--- src/rtl/hazard_ctrl_pkg.sv ---
// Shared definitions for the MIPS hazard/forwarding controller:
// register-number type, forwarding-select encodings and the $0-aware compare.
package hazard_ctrl_pkg;

    localparam int REG_W = 5;

    typedef logic [REG_W-1:0] regNum_t;

    localparam logic [1:0] FWD_RF  = 2'b00;
    localparam logic [1:0] FWD_WB  = 2'b01;
    localparam logic [1:0] FWD_MEM = 2'b10;

    // $0 is hard-wired to zero, so it never creates a dependency.
    function automatic logic regMatch(input regNum_t a, input regNum_t b);
        return (a != '0) && (a == b);
    endfunction

endpackage

--- src/rtl/hazard_shadow_pipe.sv ---
// Shadow copy of the destination/control bits travelling through EX, MEM and WB.
// The E slot is zeroed on a flush; reset clears every slot and wins over a flush.
module hazard_shadow_pipe
    import hazard_ctrl_pkg::*;
(
    input  logic    Clk,
    input  logic    Reset,
    input  logic    FlushE,
    input  regNum_t RsD,
    input  regNum_t RtD,
    input  regNum_t WriteRegD,
    input  logic    RegWriteD,
    input  logic    MemtoRegD,
    output regNum_t RsE,
    output regNum_t RtE,
    output regNum_t WriteRegE,
    output logic    RegWriteE,
    output logic    MemtoRegE,
    output regNum_t WriteRegM,
    output logic    RegWriteM,
    output logic    MemtoRegM,
    output regNum_t WriteRegW,
    output logic    RegWriteW
);

    always_ff @(posedge Clk) begin
        if (Reset) begin
            RsE       <= '0;
            RtE       <= '0;
            WriteRegE <= '0;
            RegWriteE <= 1'b0;
            MemtoRegE <= 1'b0;
            WriteRegM <= '0;
            RegWriteM <= 1'b0;
            MemtoRegM <= 1'b0;
            WriteRegW <= '0;
            RegWriteW <= 1'b0;
        end else begin
            // NOTE: non-blocking, so W picks up the old M and M the old E on the same edge.
            WriteRegW <= WriteRegM;
            RegWriteW <= RegWriteM;
            WriteRegM <= WriteRegE;
            RegWriteM <= RegWriteE;
            MemtoRegM <= MemtoRegE;
            if (FlushE) begin
                RsE       <= '0;
                RtE       <= '0;
                WriteRegE <= '0;
                RegWriteE <= 1'b0;
                MemtoRegE <= 1'b0;
            end else begin
                RsE       <= RsD;
                RtE       <= RtD;
                WriteRegE <= WriteRegD;
                RegWriteE <= RegWriteD;
                MemtoRegE <= MemtoRegD;
            end
        end
    end

endmodule

--- src/rtl/hazard_ctrl.sv ---
// Hazard and forwarding controller for the 5-stage MIPS pipeline: stall/flush,
// EX and ID-branch forwarding selects, and a saturating stall-cycle counter.
module hazard_ctrl
    import hazard_ctrl_pkg::*;
#(
    parameter int CNT_W = 16
) (
    input  logic             Clk,
    input  logic             Reset,
    input  logic [REG_W-1:0] RsD,
    input  logic [REG_W-1:0] RtD,
    input  logic [REG_W-1:0] RdD,
    input  logic             RegWriteD,
    input  logic             MemtoRegD,
    input  logic             RegDstD,
    input  logic             BeqD,
    output logic             StallF,
    output logic             StallD,
    output logic             FlushE,
    output logic [1:0]       ForwardAE,
    output logic [1:0]       ForwardBE,
    output logic             ForwardAD,
    output logic             ForwardBD,
    output logic [CNT_W-1:0] StallCount
);

    regNum_t writeRegD;
    regNum_t rsE, rtE, writeRegE, writeRegM, writeRegW;
    logic    regWriteE, memtoRegE, regWriteM, memtoRegM, regWriteW;
    logic    lwStall, branchStall, anyStall;

    assign writeRegD = RegDstD ? RdD : RtD;

    hazard_shadow_pipe uShadow (
        .Clk       (Clk),
        .Reset     (Reset),
        .FlushE    (anyStall),
        .RsD       (RsD),
        .RtD       (RtD),
        .WriteRegD (writeRegD),
        .RegWriteD (RegWriteD),
        .MemtoRegD (MemtoRegD),
        .RsE       (rsE),
        .RtE       (rtE),
        .WriteRegE (writeRegE),
        .RegWriteE (regWriteE),
        .MemtoRegE (memtoRegE),
        .WriteRegM (writeRegM),
        .RegWriteM (regWriteM),
        .MemtoRegM (memtoRegM),
        .WriteRegW (writeRegW),
        .RegWriteW (regWriteW)
    );

    assign lwStall = memtoRegE & (regMatch(rtE, RsD) | regMatch(rtE, RtD));

    // A branch compares in ID, so it waits for an ALU result still in EX
    // or a load result still in MEM.
    assign branchStall = BeqD &
        ((regWriteE & (regMatch(writeRegE, RsD) | regMatch(writeRegE, RtD))) |
         (memtoRegM & (regMatch(writeRegM, RsD) | regMatch(writeRegM, RtD))));

    assign anyStall = lwStall | branchStall;
    assign StallF   = anyStall;
    assign StallD   = anyStall;
    assign FlushE   = anyStall;

    assign ForwardAD = regWriteM & regMatch(writeRegM, RsD);
    assign ForwardBD = regWriteM & regMatch(writeRegM, RtD);

    // MEM is checked first: it holds the younger, more recent write.
    always_comb begin
        ForwardAE = FWD_RF;
        if (regWriteM && regMatch(writeRegM, rsE))
            ForwardAE = FWD_MEM;
        else if (regWriteW && regMatch(writeRegW, rsE))
            ForwardAE = FWD_WB;

        ForwardBE = FWD_RF;
        if (regWriteM && regMatch(writeRegM, rtE))
            ForwardBE = FWD_MEM;
        else if (regWriteW && regMatch(writeRegW, rtE))
            ForwardBE = FWD_WB;
    end

    always_ff @(posedge Clk) begin
        if (Reset)
            StallCount <= '0;
        else if (anyStall && (StallCount != '1))
            StallCount <= StallCount + CNT_W'(1);
    end

endmodule

--- config.mk ---
export PLATFORM = asap7
export DESIGN_NAME = hazard_ctrl
export DESIGN_NICKNAME = d
export VERILOG_FILES = /design/src/rtl/hazard_ctrl_pkg.sv /design/src/rtl/hazard_shadow_pipe.sv /design/src/rtl/hazard_ctrl.sv
export SDC_FILE = /design/constraint.sdc
export NUM_CORES = 1
export LEC_CHECK = 0
export ABC_AREA = 1
export BUFFER_PORTS_ARGS = -buffer_cell BUFx4_ASAP7_75t_R
export CORE_ASPECT_RATIO = 0.5
export CORE_UTILIZATION = 40
export CORNER = WC
export CTS_CLUSTER_SIZE = 12
export DETAILED_ROUTE_END_ITERATION = 10
export SETUP_SLACK_MARGIN = 40.0
export SKIP_LAST_GASP = 1
export SYNTH_ARGS = -nofsm -noshare
export SYNTH_HDL_FRONTEND = slang
export SYNTH_HIERARCHICAL = 1
export SYNTH_MINIMUM_KEEP_SIZE = 0
export SYNTH_SLANG_ARGS = --single-unit
--- constraint.sdc ---
# times in ps, capacitances in fF
create_clock -name Clk -period 610 [get_ports Clk]
set_input_delay 122 -clock Clk [delete_from_list [all_inputs] [get_ports Clk]]
set_output_delay 122 -clock Clk [all_outputs]
set_load 0.5 [all_outputs]
==> impl_metrics.tcl, run 1 <==
set metrics [dict create \
    run_status "completed" \
    timing.rr.end "StallCount[8]" \
    syn_nets 417 \
    critical_path_source_type "register" \
    dp_hpwl_microns 659 \
    multi_input_area_sq_um 31.4 \
    clock_path_buffers 2 \
    power.density_cell_area_mw_per_mm2 2960 \
    grt_max_degree 21 \
    crit_start "uShadow/WriteRegM[3]" \
    antenna_violating_nets_left 0 \
    start_util_pct 41.1 \
    dieHeight_microns 10.0 \
    placement_rows 29 \
    period_share_pct 94.8 \
    root_buffer_selected_by_cts "BUFx4_ASAP7_75t_R" \
    wire_length_of_the_first_global_routing_pass_microns 1400 \
    commonest_non_fill_non_tap_cell_in_the_layout "INVx1_ASAP7_75t_R" \
    fillers 620 \
    critical_path.max_fanout 4 \
    maxCapViolCount 0 \
    fmaxAchievable_mhz 1730 \
    synth-main-ff-cell "DFFHQNx1_ASAP7_75t_R" \
    die_area_sq_um 181 \
    post-route-util_pct 47.0 \
    setup.worst_path.end_class "output port" \
    crit_end "StallF" \
    die_w_microns 18.1 \
    slew_viol_final 0 \
    dp_cells 483 \
    post_drt_wl_per_cell_microns 1.64 \
    place.gp.congestion 0.539 \
    reg2reg_depth 13 \
    async_reset_ff_share_pct 0 \
    leakagePower_nw 763 \
    final_layout_size_suffix_gt1_share_pct 43.3 \
    cts_htree_levels 2 \
    max-slew-margin-rel_pct 20.2 \
    cts_made_buffers 5 \
    holdCritPathClass "in -> reg" \
    fin_worst_skew_ps 5.61 \
    cts_clk_pin_slew_worst_paths_ps 43 \
    nNetsFinal 480 \
    routed_wl_microns 852 \
    finalHoldWorstSlack_ps 73.3 \
    most-common-layout-cells "INVx1_ASAP7_75t_R, NOR2x1_ASAP7_75t_R, BUFx4_ASAP7_75t_R, DFFHQNx1_ASAP7_75t_R, XOR2x2_ASAP7_75t_R" \
    area_growth_syn_to_layout_pct 14.3 \
    area.sequential_sq_um 13.4 \
    insertedDiodeCount 0 \
    peak_ir_drop_on_the_vdd_network_mv 1.57 \
    finalSetupTns_ps 0 \
    grt_use_total_pct 6.10 \
    tritoncts_num_sinks 46 \
    grt.overflow.total 0 \
    critPathKind "reg -> out" \
    first_global_vias 2982 \
    post_layout_nonfiller_instances 518 \
    worst_slew_pin_slew_ps 255 \
    synth_cell_type_count 33 \
    drc_violations 0 \
    synth.yosys.seq_area_share_pct 26.0 \
    synthesis.instances 396 \
    vias 3032 \
    ios 46 \
    arrival_time_of_the_worst_setup_path_ps 456 \
    hold_viol_final 0 \
    cts_tree "built" \
    ys_ff_latch 46 \
    port-buffer-count 45 \
    worstReg2RegStart "uShadow/WriteRegM[4]" \
    viasPerCell 5.85 \
    unrepaired_setup_endpoints_after_global_routing "yes" \
    first_iter_violations 61 \
    worst-endpoint-required_ps 488 \
    first_pass_iters 3 \
    finalSetupViolations 0 \
    post_synth_design_cell_area_sq_um 51.6 \
    r2r_slack_ps 99 \
    syn_avg_cell_area_sq_um 0.130 \
    core_footprint_sq_um 126 \
    yosys_synthesis_warning_count 33 \
    clk_latency_ps 85 \
    min_period_ps 578 \
]
-- per-layer routing --
metal  GRT usage (%)  vias to the layer above  wire length, microns
M2              14.0                     1610                   371
M4              2.14                       36                    50
M7                 0                        -                     0
M1                 -                     1287                     -
M5              1.56                        0                    27
M6                 0                        0                     0
M3              11.9                       99                   403
-- cell families after synthesis --
| kind of cell | count (synthesis) | synth area share, % |
|---|---|---|
| AND/OR/NAND/NOR | 144 | 32.6 |
| buffers and inverters | 104 | 13.3 |
| XOR/XNOR | 61 | 19.1 |
| flip-flops | 46 | 26.0 |
| AO/OA/AOI/OAI | 41 | 8.95 |
-- critical path: stages (launching register included) --
cell                  delay (ps)
DFFHQNx1_ASAP7_75t_R          93
INVx2_ASAP7_75t_R             34
XNOR2x2_ASAP7_75t_R           64
NAND2x1_ASAP7_75t_R           20
NOR2x1_ASAP7_75t_R            23
NAND2x1_ASAP7_75t_R           21
AOI21x1_ASAP7_75t_R           21
OAI21x1_ASAP7_75t_R           34
NAND2x2_ASAP7_75t_R           28
BUFx4f_ASAP7_75t_R            32
-- final cells by class --
class,count,area share (%)
clock inverters,1,0.173
well taps,58,2.87
clock buffers,7,1.95
repair buffers,76,12.0
inverters,84,7.07
flip-flops and latches,46,22.7
multi-input cells,246,53.2
-- timing repair --
item                       4_1_cts  5_1_grt
setup endpoints to repair        9        7
hold buffers                     0        0
pin swaps                        9        5
resized for setup               19        4
hold endpoints to repair         0        0
setup buffers                   24        3
-- how the worst min path moves through the flow --
stage | slack [ps] | startpoint | cells past startpoint | to
floorplan | 76 | StallCount[15] | 1 | StallCount[15]
global route | 70 | MemtoRegD | 3 | uShadow/MemtoRegE
finish | 73 | MemtoRegD | 3 | uShadow/MemtoRegE
detailed placement | 79 | StallCount[15] | 1 | StallCount[15]
CTS | 71 | MemtoRegD | 3 | uShadow/MemtoRegE
global placement | 79 | uShadow/WriteRegM[0] | 1 | uShadow/WriteRegW[0]
-- registers in the layout (all words and copies together), names as in the netlist --
| register | cells |
|---|---|
| uShadow/WriteRegM | 5 |
| uShadow/RegWriteW | 1 |
| uShadow/RtE | 5 |
| StallCount | 16 |
| uShadow/RegWriteE | 1 |
| uShadow/MemtoRegE | 1 |
| uShadow/MemtoRegM | 1 |
| uShadow/RegWriteM | 1 |
| uShadow/WriteRegE | 5 |
| uShadow/WriteRegW | 5 |
| uShadow/RsE | 5 |
-- synth_stat cells (3+ instances only) --
cell type	n	area share, %
NOR3x1_ASAP7_75t_R	8	2.5
NAND2x2_ASAP7_75t_R	5	1.4
NAND3x1_ASAP7_75t_R	7	2.2
NOR2x1_ASAP7_75t_R	51	8.6
AND4x1_ASAP7_75t_R	3	0.59
NAND2x1_ASAP7_75t_R	20	3.4
NOR3x2_ASAP7_75t_R	10	5.6
XOR2x2_ASAP7_75t_R	29	9.0
INVx1_ASAP7_75t_R	78	6.6
OR4x1_ASAP7_75t_R	3	0.59
BUFx12f_ASAP7_75t_R	5	2.5
AND3x1_ASAP7_75t_R	10	1.7
AOI21x1_ASAP7_75t_R	16	3.6
AND2x2_ASAP7_75t_R	11	1.9
XNOR2x1_ASAP7_75t_R	6	2.0
BUFx2_ASAP7_75t_R	5	0.71
NOR2x2_ASAP7_75t_R	11	3.1
XNOR2x2_ASAP7_75t_R	26	8.1
OAI21x1_ASAP7_75t_R	19	4.3
DFFHQNx1_ASAP7_75t_R	46	26
BUFx6f_ASAP7_75t_R	6	1.7
AO21x1_ASAP7_75t_R	5	0.85
-- metrics by stage --
step | total power, mW | area (sq um) | setup slack, ps
6_report | 0.175 | 59.0 | 31.9
5_1_grt | 0.180 | 59.0 | 6.75
4_1_cts | 0.175 | 58.7 | 24.4
3_5_place_dp | 0.119 | 55.4 | 59.3
3_3_place_gp | 0.119 | 55.4 | 58.0
2_1_floorplan | 0.114 | 51.6 | 93.7
-- power breakdown --
part           leakage (nW)  switching [mW]  internal [mW]  total, mW
sequential              123         0.00161         0.0724     0.0741
clock                  24.2          0.0248         0.0307     0.0555
combinational           616          0.0218         0.0226     0.0450
No activity file was read; power rests on OpenSTA's default activity.
==> run 2, diff against run 1 <==
--- a/config.mk
+++ b/config.mk
@@ -12,7 +12,6 @@
 export CORNER = WC
 export CTS_CLUSTER_SIZE = 12
 export DETAILED_ROUTE_END_ITERATION = 10
-export SETUP_SLACK_MARGIN = 40.0
 export SKIP_LAST_GASP = 1
 export SYNTH_ARGS = -nofsm -noshare
 export SYNTH_HDL_FRONTEND = slang
==> impl_metrics.tcl, run 2 (synthesis gave the netlist of run 1 again) <==
set metrics [dict create \
    run_status "completed" \
    place.gp.congestion 0.539 \
    critical_path.max_fanout 5 \
    whs_endpoint "uShadow/MemtoRegE" \
    ios 46 \
    setup.worst_path.end_class "output port" \
    fmaxAchievable_mhz 1680 \
    min_period_ps 593 \
    place_ws_ps 59.3 \
    placed_cell_area_sq_um 55.4 \
    finalSetupTns_ps 0 \
    root_buffer_selected_by_cts "BUFx4_ASAP7_75t_R" \
    cts_tree "built" \
    fin_worst_skew_ps 5.66 \
    placement_rows 29 \
    nNetsFinal 469 \
    antenna_violating_nets_left 0 \
    largest_reg_flops 16 \
    fillers 634 \
    routed_wl_microns 838 \
    wl_m4_microns 52 \
    port-buffer-count 45 \
    worst-endpoint-required_ps 488 \
    most-common-layout-cells "INVx1_ASAP7_75t_R, NOR2x1_ASAP7_75t_R, BUFx4_ASAP7_75t_R, DFFHQNx1_ASAP7_75t_R, XOR2x2_ASAP7_75t_R" \
    total_power_mw 0.173 \
    wl_m2_microns 369 \
    first_pass_iters 3 \
    drc_violations 0 \
    power.density_cell_area_mw_per_mm2 2980 \
    worst_min_delay_path_startpoint "MemtoRegD" \
    critPathKind "reg -> out" \
    cts_htree_levels 2 \
    insertedDiodeCount 0 \
    holdCritPathClass "in -> reg" \
    commonest_non_fill_non_tap_cell_in_the_layout "INVx1_ASAP7_75t_R" \
    hold_depth 3 \
    max-slew-margin-rel_pct 20.0 \
    first_global_vias 2865 \
    dp_cells 483 \
    core_footprint_sq_um 126 \
    area_growth_syn_to_layout_pct 12.5 \
    first_iter_violations 61 \
    post_layout_nonfiller_instances 507 \
    reg2reg_depth 13 \
    vias 3013 \
    die_area_sq_um 181 \
    critical_path_source_type "register" \
    hold_viol_final 0 \
    period_share_pct 97.3 \
    maxCapViolCount 0 \
    post-route-util_pct 46.3 \
    arrival_time_of_the_worst_setup_path_ps 471 \
    viasPerCell 5.94 \
    start_util_pct 41.1 \
    r2r_slack_ps 84 \
    grt.overflow.total 0 \
    clk_latency_ps 85 \
    wl_m3_microns 389 \
    dp_hpwl_microns 659 \
    dieHeight_microns 10.0 \
    tritoncts_num_sinks 46 \
    finalSetupViolations 0 \
    cts_made_buffers 5 \
    regMostFlops "StallCount" \
    final_layout_size_suffix_gt1_share_pct 41.0 \
    die_w_microns 18.1 \
    wire_length_of_the_first_global_routing_pass_microns 1370 \
    grt_use_total_pct 5.94 \
    cts.hold.buffers_added 0 \
    worst_slew_pin_slew_ps 256 \
    leakagePower_nw 743 \
    cts_clk_pin_slew_worst_paths_ps 43 \
    unrepaired_setup_endpoints_after_global_routing "yes" \
    postLayoutCellArea_sq_um 58.1 \
    post_drt_wl_per_cell_microns 1.65 \
    clock_path_buffers 2 \
    grt_max_degree 21 \
    timing.rr.end "StallCount[15]" \
    worst_slack_ps 16.5 \
    peak_ir_drop_on_the_vdd_network_mv 1.57 \
    finalHoldWorstSlack_ps 73.0 \
    slew_viol_final 0 \
    worstReg2RegStart "uShadow/WriteRegM[4]" \
]
[run 2: cell type report]
cell class | count | area, sq um | area share [%]
Timing Repair Buffer | 65 | 6.24 | 10.7
Clock buffer | 7 | 1.15 | 1.98
Sequential cell | 46 | 13.4 | 23.1
Tap cell | 58 | 1.69 | 2.91
Multi-Input combinational cell | 246 | 31.4 | 54.0
Inverter | 84 | 4.11 | 7.08
Clock inverter | 1 | 0.102 | 0.176
[run 2: report_power, final]
| group | switching, mW | internal, mW | total [mW] |
|---|---|---|---|
| clock | 0.0246 | 0.0307 | 0.0554 |
| sequential | 0.00157 | 0.0724 | 0.0741 |
| combinational | 0.0214 | 0.0218 | 0.0437 |
[run 2: repair_timing]
action,in CTS,in global routing
setup endpoints to repair,5,3
pin swaps,0,9
resized for setup,11,6
setup buffers,3,13
[run 2: worst max-delay path, stage by stage, from the launching register on]
cell                  delay, ps
DFFHQNx1_ASAP7_75t_R         93
INVx2_ASAP7_75t_R            36
XNOR2x2_ASAP7_75t_R          64
NAND2x1_ASAP7_75t_R          19
NOR2x1_ASAP7_75t_R           25
NAND2x1_ASAP7_75t_R          22
AOI21x1_ASAP7_75t_R          22
OAI21x1_ASAP7_75t_R          42
NAND2x2_ASAP7_75t_R          29
BUFx4f_ASAP7_75t_R           34
[run 2: how the worst max path moves through the flow]
stage	startpoint	to	slack, ps	depth (start not counted)
after CTS	uShadow/WriteRegE[1]	StallF	0.6	9
after detailed placement	uShadow/WriteRegM[4]	StallF	59	10
after floorplan	uShadow/WriteRegM[1]	StallD	94	9
after global routing	uShadow/WriteRegM[3]	FlushE	-10	9
final	uShadow/WriteRegM[3]	StallF	17	9
after global placement	uShadow/WriteRegM[4]	FlushE	58	10
[run 2: metal layers]
metal,share of wire (%),GRT usage [%]
M2,44,13.9
M3,46,11.3
M4,6.2,2.14
M5,3.2,1.56
M6,0,0
M7,0,0
==> run 3, diff against run 2 <==
==> constraint.sdc (replaced) <==
# times in ps, capacitances in fF
create_clock -name Clk -period 490 [get_ports Clk]
set_input_delay 98 -clock Clk [delete_from_list [all_inputs] [get_ports Clk]]
set_output_delay 98 -clock Clk [all_outputs]
set_load 0.5 [all_outputs]
==> impl_metrics.tcl, run 3 (synthesis gave the netlist of run 1 again) <==
set metrics [dict create \
    fmaxAchievable_mhz 1820 \
    drc_violations 0 \
    critical_path_source_type "register" \
    worst_slack_ps -59.3 \
    worst_slew_pin_slew_ps 177 \
    die_area_sq_um 181 \
    grt_max_degree 32 \
    vias 3160 \
    place_ws_ps -6.50 \
    hold_viol_final 0 \
    critPathKind "reg -> out" \
    insertedDiodeCount 0 \
    most-common-layout-cells "INVx1_ASAP7_75t_R, BUFx2_ASAP7_75t_R, NOR2x1_ASAP7_75t_R, DFFHQNx1_ASAP7_75t_R, BUFx4_ASAP7_75t_R" \
    die_w_microns 18.1 \
    slew_viol_final 0 \
    root_buffer_selected_by_cts "BUFx4_ASAP7_75t_R" \
    core_footprint_sq_um 126 \
    min_period_ps 549 \
    regMostFlops "StallCount" \
    grt.overflow.total 0 \
    worst-endpoint-required_ps 392 \
    wl_m2_microns 367 \
    finalSetupTns_ps -1163 \
    cts_tree "built" \
    maxCapViolCount 0 \
    antenna_violating_nets_left 0 \
    grt_use_total_pct 6.23 \
    post_layout_nonfiller_instances 558 \
    violated_checks "negative setup slack" \
    post_drt_wl_per_cell_microns 1.54 \
    start_util_pct 41.1 \
    first_global_vias 3095 \
    dieHeight_microns 10.0 \
    finalSetupViolations 36 \
    holdCritPathClass "in -> reg" \
    port-buffer-count 45 \
    cts_clk_pin_slew_worst_paths_ps 40 \
    wire_length_of_the_first_global_routing_pass_microns 1430 \
    ios 46 \
    fin_worst_skew_ps 5.70 \
    wl_m3_microns 407 \
    area.sequential_sq_um 13.4 \
    power.density_cell_area_mw_per_mm2 3380 \
    wl_m4_microns 50 \
    area_growth_syn_to_layout_pct 21.6 \
    viasPerCell 5.66 \
    finalHoldWorstSlack_ps 36.1 \
    dp_cells 533 \
    cts.hold.buffers_added 0 \
    clock_path_buffers 2 \
    multi_input_area_sq_um 31.6 \
    peak_ir_drop_on_the_vdd_network_mv 1.09 \
    final_layout_size_suffix_gt1_share_pct 47.6 \
    tritoncts_num_sinks 46 \
    unrepaired_setup_endpoints_after_global_routing "yes" \
    period_share_pct 112 \
    cts_htree_levels 2 \
    total_power_mw 0.212 \
    clk_latency_ps 84 \
    max-slew-margin-rel_pct 44.7 \
    place.gp.congestion 0.542 \
    arrival_time_of_the_worst_setup_path_ps 451 \
    first_iter_violations 24 \
    critical_path.max_fanout 4 \
    routed_wl_microns 860 \
    fillers 662 \
    cts_made_buffers 5 \
    largest_reg_flops 16 \
    placement_rows 29 \
    dp_hpwl_microns 694 \
    run_status "finished with violations" \
    nNetsFinal 520 \
    highest-signal-layer "M5" \
    leakagePower_nw 861 \
    first_pass_iters 2 \
    commonest_non_fill_non_tap_cell_in_the_layout "INVx1_ASAP7_75t_R" \
    setup.worst_path.end_class "output port" \
]
==> run 3: cell count changes in the layout (fill, tap and decap cells not counted), moves of 2 or more <==
cell	change
BUFx12f_ASAP7_75t_R	+2
BUFx2_ASAP7_75t_R	+36
BUFx3_ASAP7_75t_R	+7
BUFx4_ASAP7_75t_R	-5
BUFx4f_ASAP7_75t_R	+4
BUFx6f_ASAP7_75t_R	+7
NOR2x1_ASAP7_75t_R	-2
NOR2x2_ASAP7_75t_R	+2
==> run 3: path summary, 6_finish.rpt <==
path | slack, ps | end | from | cells past startpoint
worst min-delay path | 36 | StallCount[12] | Reset | 2
worst max register to register | -46 | StallCount[0] | uShadow/WriteRegM[2] | 15
worst min register to register | 80 | uShadow/RegWriteW | uShadow/RegWriteM | 1
worst max-delay path | -59 | StallF | uShadow/WriteRegM[3] | 9
==> run 3: critical path, cell delays in order, from the launching register on <==
cell and delay (ps):
DFFHQNx1_ASAP7_75t_R 92, INVx2_ASAP7_75t_R 31, XNOR2x2_ASAP7_75t_R 62, NAND2x1_ASAP7_75t_R 19, NOR2x1_ASAP7_75t_R 25, NAND2x1_ASAP7_75t_R 26
AOI21x1_ASAP7_75t_R 22, OAI21x1_ASAP7_75t_R 32, NAND2x2_ASAP7_75t_R 27, BUFx4f_ASAP7_75t_R 32
==> run 3: repair_timing <==
| item | in CTS | in global routing |
|---|---|---|
| setup buffers | 9 | 10 |
| endpoints found under the setup margin | 11 | 41 |
| resized for setup | 21 | 22 |
| pin swaps | 17 | 12 |
| gates cloned | 1 | 0 |
==> run 3: area by class of cell <==
class	count	share of cell area [%]
clock buffer	7	1.46
clock inverter	1	0.116
inverter	84	6.48
multi-input combinational	246	50.4
sequential	46	21.4
tap	58	2.69
timing repair buffer	116	17.5
==> run 3: metrics by stage <==
step | util, % | cell area (sq um)
2_1_floorplan | - | 51.6
3_3_place_gp | 47.3 | 59.4
3_5_place_dp | 47.3 | 59.4
4_1_cts | 48.8 | 61.3
5_1_grt | 50.0 | 62.8
6_report | 50.0 | 62.8
==> run 3: per-layer routing <==
metal / track usage, % / up-vias
M1: - / 1367
M2: 14.1 / 1654
M3: 12.3 / 99
M4: 2.08 / 40
M5: 1.84 / 0
M6: 0 / 0
M7: 0 / -
==> run 3: power by group <==
group / switching, mW / internal, mW / total [mW]
clock network: 0.0293 / 0.0285 / 0.0579
registers: 0.00174 / 0.0902 / 0.0920
logic: 0.0286 / 0.0327 / 0.0620
